==> config.mk <==
export PLATFORM = ihp-sg13g2
export DESIGN_NAME = mac_rr_scheduler
export DESIGN_NICKNAME = d
export VERILOG_FILES = /design/src/rtl/mac_rr_scheduler.sv
export SDC_FILE = /design/constraint.sdc
export NUM_CORES = 1
export LEC_CHECK = 0
export ABC_AREA = 1
export BUFFER_PORTS_ARGS = -buffer_cell sg13g2_buf_1
export CAP_MARGIN = 10
export CORE_ASPECT_RATIO = 1.25
export CORE_MARGIN = 20
export CORE_UTILIZATION = 46
export CTS_CLUSTER_SIZE = 4
export DETAILED_ROUTE_END_ITERATION = 16
export PLACE_DENSITY = 0.68
export SLEW_MARGIN = 20
export SYNTH_ARGS = -nofsm -noshare
export SYNTH_HDL_FRONTEND = slang
export SYNTH_SLANG_ARGS = --single-unit
==> constraint.sdc <==
create_clock -name clock -period 5.9 [get_ports clock]
set_input_delay 1.18 -clock clock [delete_from_list [all_inputs] [get_ports clock]]
set_output_delay 1.18 -clock clock [all_outputs]
set_load 0.005 [all_outputs]
==> src/rtl/mac_rr_scheduler.sv <==
// Round-robin scheduler sharing one A*B+C multiply-add unit between N_REQ requesters.
// Results are returned tagged with the requester index over a single valid/ready port.
module mac_rr_scheduler #(
    parameter int N_REQ = 4,
    parameter int WIDTH = 8,
    parameter int ID_W  = 2
) (
    input  logic                   clock,
    input  logic                   reset,
    input  logic [N_REQ-1:0]       req_valid,
    output logic [N_REQ-1:0]       req_ready,
    input  logic [N_REQ*WIDTH-1:0] req_a,
    input  logic [N_REQ*WIDTH-1:0] req_b,
    input  logic [N_REQ*WIDTH-1:0] req_c,
    output logic                   res_valid,
    input  logic                   res_ready,
    output logic [WIDTH-1:0]       res_data,
    output logic [ID_W-1:0]        res_id,
    output logic                   res_ovf,
    output logic                   busy
);

    localparam logic [1:0] IDLE = 2'd0;
    localparam logic [1:0] EXEC = 2'd1;
    localparam logic [1:0] DONE = 2'd2;

    logic [1:0]         state;
    logic [ID_W-1:0]    last_grant;
    logic [ID_W-1:0]    grant;
    logic [ID_W-1:0]    cand;
    logic               found;
    logic [ID_W-1:0]    op_id;
    logic [WIDTH-1:0]   op_a, op_b, op_c;
    logic [WIDTH-1:0]   sel_a, sel_b, sel_c;
    logic [2*WIDTH-1:0] sum;

    // Scan starts one past the last winner so the previous grantee has lowest priority.
    always_comb begin
        found = 1'b0;
        grant = '0;
        cand  = '0;
        for (int unsigned k = 1; k <= N_REQ; k++) begin
            cand = ID_W'((32'(last_grant) + k) % N_REQ);
            if (!found && req_valid[cand]) begin
                found = 1'b1;
                grant = cand;
            end
        end
    end

    always_comb begin
        req_ready = '0;
        if (state == IDLE && found)
            req_ready[grant] = 1'b1;
    end

    always_comb begin
        sel_a = '0;
        sel_b = '0;
        sel_c = '0;
        for (int unsigned i = 0; i < N_REQ; i++) begin
            if (grant == ID_W'(i)) begin
                sel_a = req_a[i*WIDTH +: WIDTH];
                sel_b = req_b[i*WIDTH +: WIDTH];
                sel_c = req_c[i*WIDTH +: WIDTH];
            end
        end
    end

    assign sum  = (2*WIDTH)'(op_a) * (2*WIDTH)'(op_b) + (2*WIDTH)'(op_c);
    assign busy = (state != IDLE);

    always_ff @(posedge clock) begin
        if (reset) begin
            state      <= IDLE;
            last_grant <= ID_W'(N_REQ - 1);
            op_a       <= '0;
            op_b       <= '0;
            op_c       <= '0;
            op_id      <= '0;
            res_valid  <= 1'b0;
            res_data   <= '0;
            res_id     <= '0;
            res_ovf    <= 1'b0;
        end else begin
            case (state)
                IDLE: begin
                    if (found) begin
                        op_a       <= sel_a;
                        op_b       <= sel_b;
                        op_c       <= sel_c;
                        op_id      <= grant;
                        last_grant <= grant;
                        state      <= EXEC;
                    end
                end
                EXEC: begin
                    res_data  <= sum[WIDTH-1:0];
                    res_ovf   <= |sum[2*WIDTH-1:WIDTH];
                    res_id    <= op_id;
                    res_valid <= 1'b1;
                    state     <= DONE;
                end
                DONE: begin
                    if (res_ready) begin
                        res_valid <= 1'b0;
                        state     <= IDLE;
                    end
                end
                default: state <= IDLE;
            endcase
        end
    end

endmodule

Yosys cells after proc, flatten, opt, wreduce, memory -nomap -nowiden
Index checks and enable logic that the tools add are counted.
{"block": "totals", "output_inout_bits": 17, "ramBits": 0, "mem_bits_ro": 0, "wordCells": 81, "reg_bits": 42, "in_bits": 103, "n_memories": 0, "latchBits": 0}
{"block": "classes", "n_mul": 1, "div": 0, "n_reduce_logical": 16, "shift": 0, "n_bitwise": 0, "n_eq_ne": 7, "n_mux": 36, "addsub": 5, "n_lt_le_gt_ge": 6}
{"cell": "$mux 8", "n": 12}
{"cell": "$add 16x8->16", "n": 1}
{"cell": "$mul 8x8->16", "n": 1}
{"cell": "$lt 2x3->1 const B", "n": 5}
{"cell": "$mux 2", "n": 6}
{"cell": "$mux 1", "n": 10}
{"cell": "$bmux 1 s2", "n": 4}
{"cell": "$reduce_or 8->1", "n": 1}
{"cell": "$eq 2x2->1 const B", "n": 3}
{"cell": "$pmux 2 s3", "n": 1}
{"cell": "$reduce_and 2->1", "n": 3}
{"cell": "$logic_and 1x1->1", "n": 5}
{"cell": "$add 2x1->2 const B", "n": 2}
{"cell": "$add 2x2->2 const B", "n": 2}
{"cell": "$eq 2x1->1 const B", "n": 2}
{"cell": "$logic_not 2->1", "n": 2}
{"cell": "$mux 4", "n": 1}
{"cell": "$ne 2x2->1 const B", "n": 2}
{"cell": "$reduce_bool 2->1", "n": 2}
{"cell": "$logic_not 1->1", "n": 3}
{"cell": "$demux 1 s2", "n": 1}
{"cell": "$ge 2x1->1 const B", "n": 1}
{"cell": "$pmux 1 s2", "n": 1}

Longest topological paths before layout
Gate-level depths: netlist of the first run.
{"block": "logic_depth", "depth_word": 18, "ltp_mapped": 30, "ltp_nobuf": 29}

Worst setup path before layout of the first run
OpenSTA, ideal clock, no wires.
{"block": "synth_timing", "path_kind": "input port to output port", "startpoint": "input port req_valid[2]", "endpoint": "output port req_ready[0]", "cell_stages": 11, "path_buffers": 0, "arrival_time_ns": 2.004, "slack_ns": 2.716, "required_time_ns": 4.720, "cell_sequence": "inv_1 o21ai_1 nand2_1 o21ai_1 nor2_1 nand3b_1 nand2_1 inv_1 nor2_1 inv_1 nor2_1"}
{"block": "synth_between", "elab_chain_cells": 17, "word_cells_on_any_way": 29, "classes_between": "order compare: 2; mux: 19; reduce/logical: 8"}
{"item": "start: declaration", "line": "10", "source": "input logic [N_REQ-1:0] req_valid,"}
{"item": "$bmux 1 s2", "line": "44", "source": "if (!found && req_valid[cand]) begin"}
{"item": "$mux 1 (implied by the code)", "line": "44"}
{"item": "$mux 1", "line": "44"}
{"item": "$logic_not 1->1", "line": "44"}
{"item": "$logic_and 1x1->1", "line": "44"}
{"item": "$mux 1", "line": "44"}
{"item": "$logic_not 1->1", "line": "44"}
{"item": "$logic_and 1x1->1", "line": "44"}
{"item": "$mux 1", "line": "44"}
{"item": "$logic_not 1->1", "line": "44"}
{"item": "$logic_and 1x1->1", "line": "44"}
{"item": "$mux 2", "line": "44"}
{"item": "$lt 2x3->1 (implied by the code) / $ge 2x1->1 (equally long branches)", "line": "54", "source": "req_ready[grant] = 1'b1;"}
{"item": "$logic_and 1x1->1 (implied by the code)", "line": "54"}
{"item": "$mux 1 (implied by the code)", "line": "54"}
{"item": "$demux 1 s2", "line": "54"}
{"item": "$mux 4 *", "line": "53", "source": "if (state == IDLE && found)"}
{"item": "end: declaration", "line": "11", "source": "output logic [N_REQ-1:0] req_ready,"}
Every way passes the cells marked *; elsewhere a longest branch is shown, timed or not. The select of a mux whose other input is x is not followed.

Worst setup path after layout of the first run
{"block": "layout_timing", "startpoint": "input port req_valid[0]", "endpoint": "output port req_ready[1]"}
Same word-level chain as after synthesis.

==> qor.txt, run 1 <==
Outcome = completed
Cts bufs inserted = 9
Final setup viols = 0
DR top layer = Metal4
Avg WL per Cell = 19.6 um
Setup_tns = 0 ps
Least-Margin Pin Slew = 490 ps
Post-DRT Antenna Nets = 0
Commonest non-fill, non-tap cell in the layout = buf_1
Avg Vias per Cell = 5.38
Cell area after layout = 10,200 sq um
Final hold vios = 0
Clock buffer depth = 2
Yosys cell types = 30
Period utilisation layout = 58.9%
FMAX = 288 MHz
Final instance count without filler cells = 957
Die Height = 196 um
Area fraction of the dominant cell type after synthesis = 23.0%
Fin Clk Skew = 2.05 ps
H-tree depth = 3
Hold path startpoint = res_valid
Metal3 wire length = 7.60 mm
Cells after Synth = 777
Syn Area/Cell = 11.5 sq um
Rows = 40
Reg2reg setup slack = 3410 ps
Leak pwr = 556 nW
Final core occ = 54.1%
Starting Density = 47.7%
Worst hold slack = 309 ps
Synthesized area = 8960 sq um
CP Capture Type = primary output
Gr usage total = 7.96%
Slew Limit Fails = 0
Tap cells = 0
Worst Path Max Fanout = 4
ANT cells = 0
Final WL = 18.8 mm
Synth Warn # = 1
Seq. cell area = 2060 sq um
Hold EP = res_valid
Vias = 5,148
Filler Cells Inserted = 1,218
Number of global-route vias before repair = 5,051
Final net count = 1,056
DIE AREA = 32,300 sq um
GPL Wtd Cong = 0.639
Area contributors post-synth = dfrbpq_1 23%, nand2_1 11%, xnor2_1 9.7%
Post-CTS sizing = 0
RSZ-0062 raised after global routing = false
Initial antenna violation count = 0
WP data arrival = 2300 ps
CTS sink count = 42
Share of layout cells above drive strength 1 = 7.73%
Reg-to-reg endpoint = res_ovf
Fin crit period = 3480 ps
Kind of critical path = primary input to primary output
Clock root cell = buf_8
Critical Path Start Type = primary input
Wire length of the first global-routing pass = 30.0 mm
Num ports = 120
Largest net degree at the start of global routing = 9
Hold WC Path Type = flip-flop to flip-flop
Sequential area share after synthesis = 23.0%
Cell area after placement = 9930 sq um
Worst hold path depth = 2
Hold buffer count at CTS = 0
CP Data Required Time = 4720 ps
GR Overflow Total = 0
Postcts setup bufs = 0
Iteration-0 DRC Markers = 247
Pwr per Cell Area = 216 nW/um^2
Length of the first detailed-routing pass in iterations = 4
Slew headroom = 80.5%
R2r worst-path depth = 22
Most frequent cells in the layout = 161 x buf_1, 133 x nand2_1, 96 x inv_1
Worst vdd ir = 0.00409 V
Die width = 165 um
Post-placement cell count = 942
Total core area = 18,800 sq um
Clock transition at the registers of the reported paths = 30 ps
Pins over their fanout limit = 0
Flip-flop and latch count after synthesis = 42
TritonCTS clock tree = done
Metal4 WL = 703 um
Area of the multi-input gates = 5880 sq um
Max-cap violations = 0
Metal2 wire length = 10.5 mm
Worst r2r src = op_a[1]
IO buf count = 119
Insertion delay to the later sink of the worst-skew pair = 170 ps
Detail Placement HPWL = 16.5 mm
Remaining DRCs = 0
Layout area overhead = 13.6%
Synth area leader = dfrbpq_1
kinds of logic (layout without fill, tap and decap cells):
family                    after synthesis  count (layout)  synth area share (%)
and+or+nand+nor                       349             349                  32.9
AOI/OAI and AO/OA                     177             177                  20.1
buffers and inverters                 130             269                  11.3
xor gates and xnor gates               78              78                  12.6
DFF                                    42              42                  23.0
other                                   1              42                0.0810
report_power, final:
| group | switching (mW) | internal, mW | total [mW] |
|---|---|---|---|
| Sequential | 0.0465 | 0.522 | 0.568 |
| Combinational | 0.857 | 0.577 | 1.43 |
| Clock | 0.0754 | 0.115 | 0.191 |
| Total | 0.979 | 1.21 | 2.19 |
area by class of cell:
class                      instances  share of cell area, %
clock buffer                       9                   2.09
clock inverter                     6                  0.321
inverter                          93                   5.03
multi-input combinational        604                   57.8
sequential                        42                   20.2
tie                               42                   3.00
timing repair buffer             161                   11.5
sequential cells by signal, summed over array words and instances, names as in the netlist:
register / count
op_b: 8
op_c: 8
res_ovf: 1
res_valid: 1
op_a: 8
last_grant: 2
state: 2
res_id: 2
res_data: 8
op_id: 2
how the worst max path moves through the flow:
| stage | from | to | cells after the start |
|---|---|---|---|
| finish | req_valid[0] | req_ready[1] | 11 |
| global route | req_valid[3] | req_ready[1] | 12 |
| CTS | req_valid[2] | req_ready[1] | 10 |
| detailed placement | req_valid[2] | req_ready[1] | 10 |
| global placement | req_valid[2] | req_ready[3] | 10 |
| floorplan | req_valid[2] | req_ready[0] | 11 |
cells in the mapped netlist (all sizes together):
| library cell | instances |
|---|---|
| a21o | 8 |
| a21oi | 73 |
| a221oi | 13 |
| a22oi | 35 |
| and2 | 20 |
| buf | 37 |
| dfrbpq | 42 |
| inv | 93 |
| nand2 | 175 |
| nand2b | 17 |
| nand3 | 41 |
| nand3b | 1 |
| nor2 | 63 |
| nor2b | 25 |
| nor3 | 3 |
| nor4 | 2 |
| o21ai | 48 |
| or2 | 2 |
| tiehi | 1 |
| xnor2 | 60 |
| xor2 | 18 |
per-stage QoR:
step | setup WS, ps | power, mW
floorplan | 2720 | 1.75
global placement | 2490 | 2.00
finish | 2420 | 2.19
detailed placement | 2450 | 2.01
CTS | 2440 | 2.21
global route | 2260 | 2.40
worst max-delay path, cell delays in order:
cell	delay, ps
buf_1	60
nand2b_1	80
o21ai_1	60
o21ai_1	120
nor4_1	190
nand2b_1	120
nand2_1	90
inv_1	90
nand2_1	120
nor2_1	80
buf_1	100
layer usage:
layer / global-route usage [%] / up-vias
Metal2: 20.7 / 2190
Metal3: 12.0 / 100
Metal5: 0 / -
Metal1: - / 2858
Metal4: 0 / 0
Power figures use the tool's default switching activity.
==> run 2, diff against run 1 <==
Settings changed: PLACE_DENSITY 0.68 to 0.71.
Clock period 5.9 ns to 3 ns, I/O delays scaled along.
==> run 2 against run 1 <==
- sequential share of layout area is essentially flat
- total power grew 97%
- count of clock-buffer cells in the layout is the same
- first-iteration DRC count shrank 5.7%
- combinational power grew 99%
- via count shrank 0.23%
- worst setup slack lost 1800 ps
- critical endpoint is now res_ovf
- largest power group unchanged
==> qor.txt, run 2 (synthesis gave the netlist of run 1 again) <==
Outcome = completed
Clock root cell = buf_8
Post-CTS sizing = 0
Post-DRT Antenna Nets = 0
TritonCTS clock tree = done
Least-Margin Pin Slew = 428 ps
CP Capture Type = flip-flop
Die width = 165 um
Wire length of the first global-routing pass = 29.6 mm
Internal = 2.40 mW
Layout area overhead = 13.8%
H-tree depth = 3
Setup_tns = 0 ps
R2r worst-path depth = 24
GPL Wtd Cong = 0.650
Insertion delay to the later sink of the worst-skew pair = 170 ps
Critical path buffers and inverters = 4
Cts bufs inserted = 9
CP Data Required Time = 3060 ps
Switching portion of total power = 44.5%
Clock power share = 8.7%
Worst slack, placed = 593 ps
RSZ-0062 raised after global routing = false
Sequential power share = 25.6%
Postcts setup bufs = 0
Hold buffer count at CTS = 0
Length of the first detailed-routing pass in iterations = 4
Vias = 5,136
Detail Placement HPWL = 16.3 mm
Rows = 40
Share of layout cells above drive strength 1 = 7.81%
Number of global-route vias before repair = 5,006
CTS sink count = 42
Combinational share of power = 65.7%
Pwr per Cell Area = 425 nW/um^2
Most frequent cells in the layout = 163 x buf_1, 133 x nand2_1, 96 x inv_1
Number of cells on the critical path = 24
GR Overflow Total = 0
Final setup viols = 0
Clock buffer depth = 2
Avg WL per Cell = 19.3 um
Gr usage total = 7.79%
Die Height = 196 um
Slew Limit Fails = 0
Starting Density = 47.7%
Pins over their fanout limit = 0
Initial antenna violation count = 0
Fin Clk Skew = 4.33 ps
Final net count = 1,059
Final WL = 18.6 mm
Commonest non-fill, non-tap cell in the layout = buf_1
Hold WC Path Type = flip-flop to flip-flop
Critical-path top delay cell = buf_1
Slowest stage delay, CP = 200 ps
Kind of cell adding the most delay to the critical path = simple AND/OR/NAND/NOR gates
Crit path cell chain = buf_1, nand2_2, xnor2_1, nor2_1, nor2_1, xnor2_1, xor2_1, nand2_2, nand2_2, nand2b_2, o21ai_1, xor2_1, inv_1, nand2_1, inv_2, nor2_2, inv_2, nor2_2, nand3_1, nand2_1, nand2_1, nand2_1, nor2b_2, nor2b_2
Slew headroom = 82.9%
Largest net degree at the start of global routing = 9
Leak pwr = 564 nW
WP data arrival = 2470 ps
ANT cells = 0
Worst Path Max Fanout = 8
Tap cells = 0
Cell area after layout = 10,200 sq um
DIE AREA = 32,300 sq um
FMAX = 415 MHz
Worst hold slack = 287 ps
Clock transition at the registers of the reported paths = 30 ps
Iteration-0 DRC Markers = 233
Sw Pwr = 1.93 mW
Worst vdd ir = 0.00593 V
Critical Path Start Type = flip-flop
IO buf count = 119
Max-cap violations = 0
Total core area = 18,800 sq um
Period utilisation layout = 80.3%
Final hold vios = 0
Fin crit period = 2410 ps
Most used cell, CP = nand2_1
Worst hold path depth = 2
Remaining DRCs = 0
Cell area after placement = 9950 sq um
Setup WS post-layout = 591 ps
Num ports = 120
Kind of critical path = flip-flop to flip-flop
Avg Vias per Cell = 5.35
## run 2: path summary, 6_finish.rpt
kind,from,end,slack [ps]
worst min register to register,op_id[1],res_id[1],290
worst min-delay path,op_id[1],res_id[1],290
worst max-delay path,op_a[1],res_ovf,590
worst max register to register,op_a[1],res_ovf,590
## run 2: worst min-delay path: stages, from the launching register on
cell and delay [ps]:
dfrbpq_1 170, inv_1 30, a21oi_1 50
## run 2: metrics by stage
step | std cells | total power, mW | util [%]
4_1_cts | 960 | 4.35 | 54.2
6_report | 960 | 4.33 | 54.2
3_5_place_dp | 945 | 3.97 | 52.9
5_1_grt | 960 | 4.75 | 54.2
2_1_floorplan | 818 | 3.45 | -
3_3_place_gp | 945 | 3.93 | 52.9
## run 2: layout make-up
class	instances	area [sq um]
fillers	1205	8600
repair buffers	164	1190
tie cells	42	305
clock buffers	9	212
clock inverters	6	32.7
inverters	93	512
multi-input cells	604	5880
flip-flops and latches	42	2060
## run 2: routing by layer
layer,global-route usage [%],vias up,wire length [um]
Metal1,-,2866,-
Metal2,19.9,2176,10200
Metal3,11.9,94,7730
Metal4,0.0958,0,626
Metal5,0,-,0
## run 2: power groups by stage
stage / combinational (mW) / sequential (mW) / clock (mW)
3_3_place_gp: 2.81 / 1.11 / 0
6_report: 2.85 / 1.11 / 0.375
3_5_place_dp: 2.85 / 1.12 / 0
2_1_floorplan: 2.36 / 1.09 / 0
5_1_grt: 3.22 / 1.13 / 0.403
4_1_cts: 2.86 / 1.11 / 0.382
==> run 3, diff against run 2 <==
Settings changed: PLACE_DENSITY 0.71 to 0.68.
Clock period 3 ns to 2.34 ns, I/O delays scaled along.
==> run 3 against run 2 <==
- non-clock buffer count grew 40
- sequential share of layout area is 0.88 points lower
- global-route usage rose by 0.19 points
- sequential power is 37% higher
- register-to-register slack got worse by 530 ps
- combinational power is 41% higher
- critical path type unchanged
- largest power group unchanged
- highest routed layer unchanged
==> qor.txt, run 3 (synthesis gave the netlist of run 1 again) <==
CP Capture Type = flip-flop
Outcome = completed
Final WL = 19.6 mm
DR top layer = Metal4
Final core occ = 57.3%
Avg WL per Cell = 19.6 um
IO buf count = 119
Metal4 WL = 484 um
Rows = 40
H-tree depth = 3
Number of global-route vias before repair = 4,973
Remaining DRCs = 0
Starting Density = 47.7%
Worst vdd ir = 0.0126 V
Kind of critical path = flip-flop to flip-flop
R2r worst-path depth = 21
Final net count = 1,099
Wire length of the first global-routing pass = 29.9 mm
Detail Placement HPWL = 16.7 mm
Pwr per Cell Area = 560 nW/um^2
Post-DRT Antenna Nets = 0
Worst slack, placed = -8.76 ps
Final hold vios = 0
Iteration-0 DRC Markers = 224
Share of layout cells above drive strength 1 = 13.5%
Slew Limit Fails = 0
Length of the first detailed-routing pass in iterations = 5
Cts bufs inserted = 9
Leak pwr = 537 nW
Filler Cells Inserted = 1,161
Layout area overhead = 20.3%
CTS sink count = 42
Num ports = 120
WP data arrival = 2340 ps
FMAX = 439 MHz
Commonest non-fill, non-tap cell in the layout = buf_1
Final setup viols = 0
Insertion delay to the later sink of the worst-skew pair = 170 ps
ANT cells = 0
Hold buffer count at CTS = 0
Worst r2r src = op_a[3]
Max-cap violations = 0
Slew headroom = 86.9%
Initial antenna violation count = 0
Most frequent cells in the layout = 184 x buf_1, 117 x nand2_1, 93 x inv_1
RSZ-0062 raised after global routing = true
Avg Vias per Cell = 5.27
Largest net degree at the start of global routing = 9
CP Data Required Time = 2400 ps
TritonCTS clock tree = done
Tap cells = 0
Critical Path Start Type = flip-flop
Fin crit period = 2280 ps
Reg-to-reg endpoint = res_ovf
Hold EP = res_id[1]
Worst hold path depth = 2
GPL Wtd Cong = 0.635
Metal3 wire length = 8.00 mm
Period utilisation layout = 97.3%
GR Overflow Total = 0
Vias = 5,273
Fin Clk Skew = 5.31 ps
Hold path startpoint = op_id[1]
Total core area = 18,800 sq um
Gr usage total = 7.99%
Worst Path Max Fanout = 7
Clock transition at the registers of the reported paths = 30 ps
Clock root cell = buf_8
Die width = 165 um
DIE AREA = 32,300 sq um
Hold WC Path Type = flip-flop to flip-flop
Least-Margin Pin Slew = 328 ps
Reg2reg setup slack = 60 ps
Pins over their fanout limit = 0
Metal2 wire length = 11.1 mm
Setup WS post-layout = 62.5 ps
Die Height = 196 um
Clock buffer depth = 2
==> run 3: changes by cell type in the layout (fill, tap and decap cells not counted), sizes merged <==
cell,delta
buf,+40
==> run 3: metal layers <==
metal	GRT usage, %	vias to the layer above
Metal1	-	2942
Metal2	20.7	2255
Metal3	12.1	76
Metal4	0	0
Metal5	0	-
==> run 3: layout make-up <==
| class | instances | area [sq um] | area share, % |
|---|---|---|---|
| timing repair buffer | 204 | 1650 | 15.3 |
| tie | 42 | 305 | 2.83 |
| inverter | 93 | 517 | 4.80 |
| multi-input combinational | 604 | 5980 | 55.5 |
| clock inverter | 6 | 32.7 | 0.303 |
| sequential | 42 | 2080 | 19.3 |
| clock buffer | 9 | 212 | 1.97 |
==> run 3: how the worst max path moves through the flow <==
stage | startpoint | endpoint | slack (ps) | cells past startpoint
after floorplan | op_a[2] | res_ovf | 360 | 21
after global placement | op_a[3] | res_ovf | 8 | 23
after detailed placement | op_a[3] | res_ovf | -9 | 23
after CTS | op_b[1] | res_ovf | 30 | 21
after global routing | op_a[1] | res_ovf | -100 | 21
final | op_a[3] | res_ovf | 60 | 21
==> run 3: timing repair <==
item,in CTS,in global routing
endpoints found under the setup margin,1,2
pin swaps,1,54
gates resized for setup,2,49
setup buffers,1,32
==> run 3: power breakdown <==
part / switching [mW] / internal (mW) / total, mW
registers: 0.184 / 1.33 / 1.52
clock network: 0.196 / 0.290 / 0.486
logic: 2.29 / 1.74 / 4.03
total: 2.67 / 3.36 / 6.04
==> run 3: worst max-delay path: stages, from the launching register on <==
cell	delay, ps
dfrbpq_2	250
buf_8	100
nand2_2	60
xnor2_1	120
xnor2_1	150
xnor2_1	170
xor2_1	180
nand2_2	90
nand3_1	70
nand3_1	150
nand3_1	90
nand2_1	80
nand2_2	50
nand2_2	80
buf_8	90
nor2_2	50
nand3_1	90
nand2_1	60
nand2_2	50
nand2_2	40
nor2b_2	110
nor2b_2	40
==> run 3: through the flow <==
step	hold WS (ps)	total power, mW	cells	TNS (ps)	instance area [sq um]
detailed placement	279	5.25	952	-8.76	10100
floorplan	265	4.42	818	0	9260
CTS	298	5.75	968	0	10300
global route	310	6.57	1000	-104	10800
finish	293	6.04	1000	0	10800
global placement	284	5.21	952	0	10100
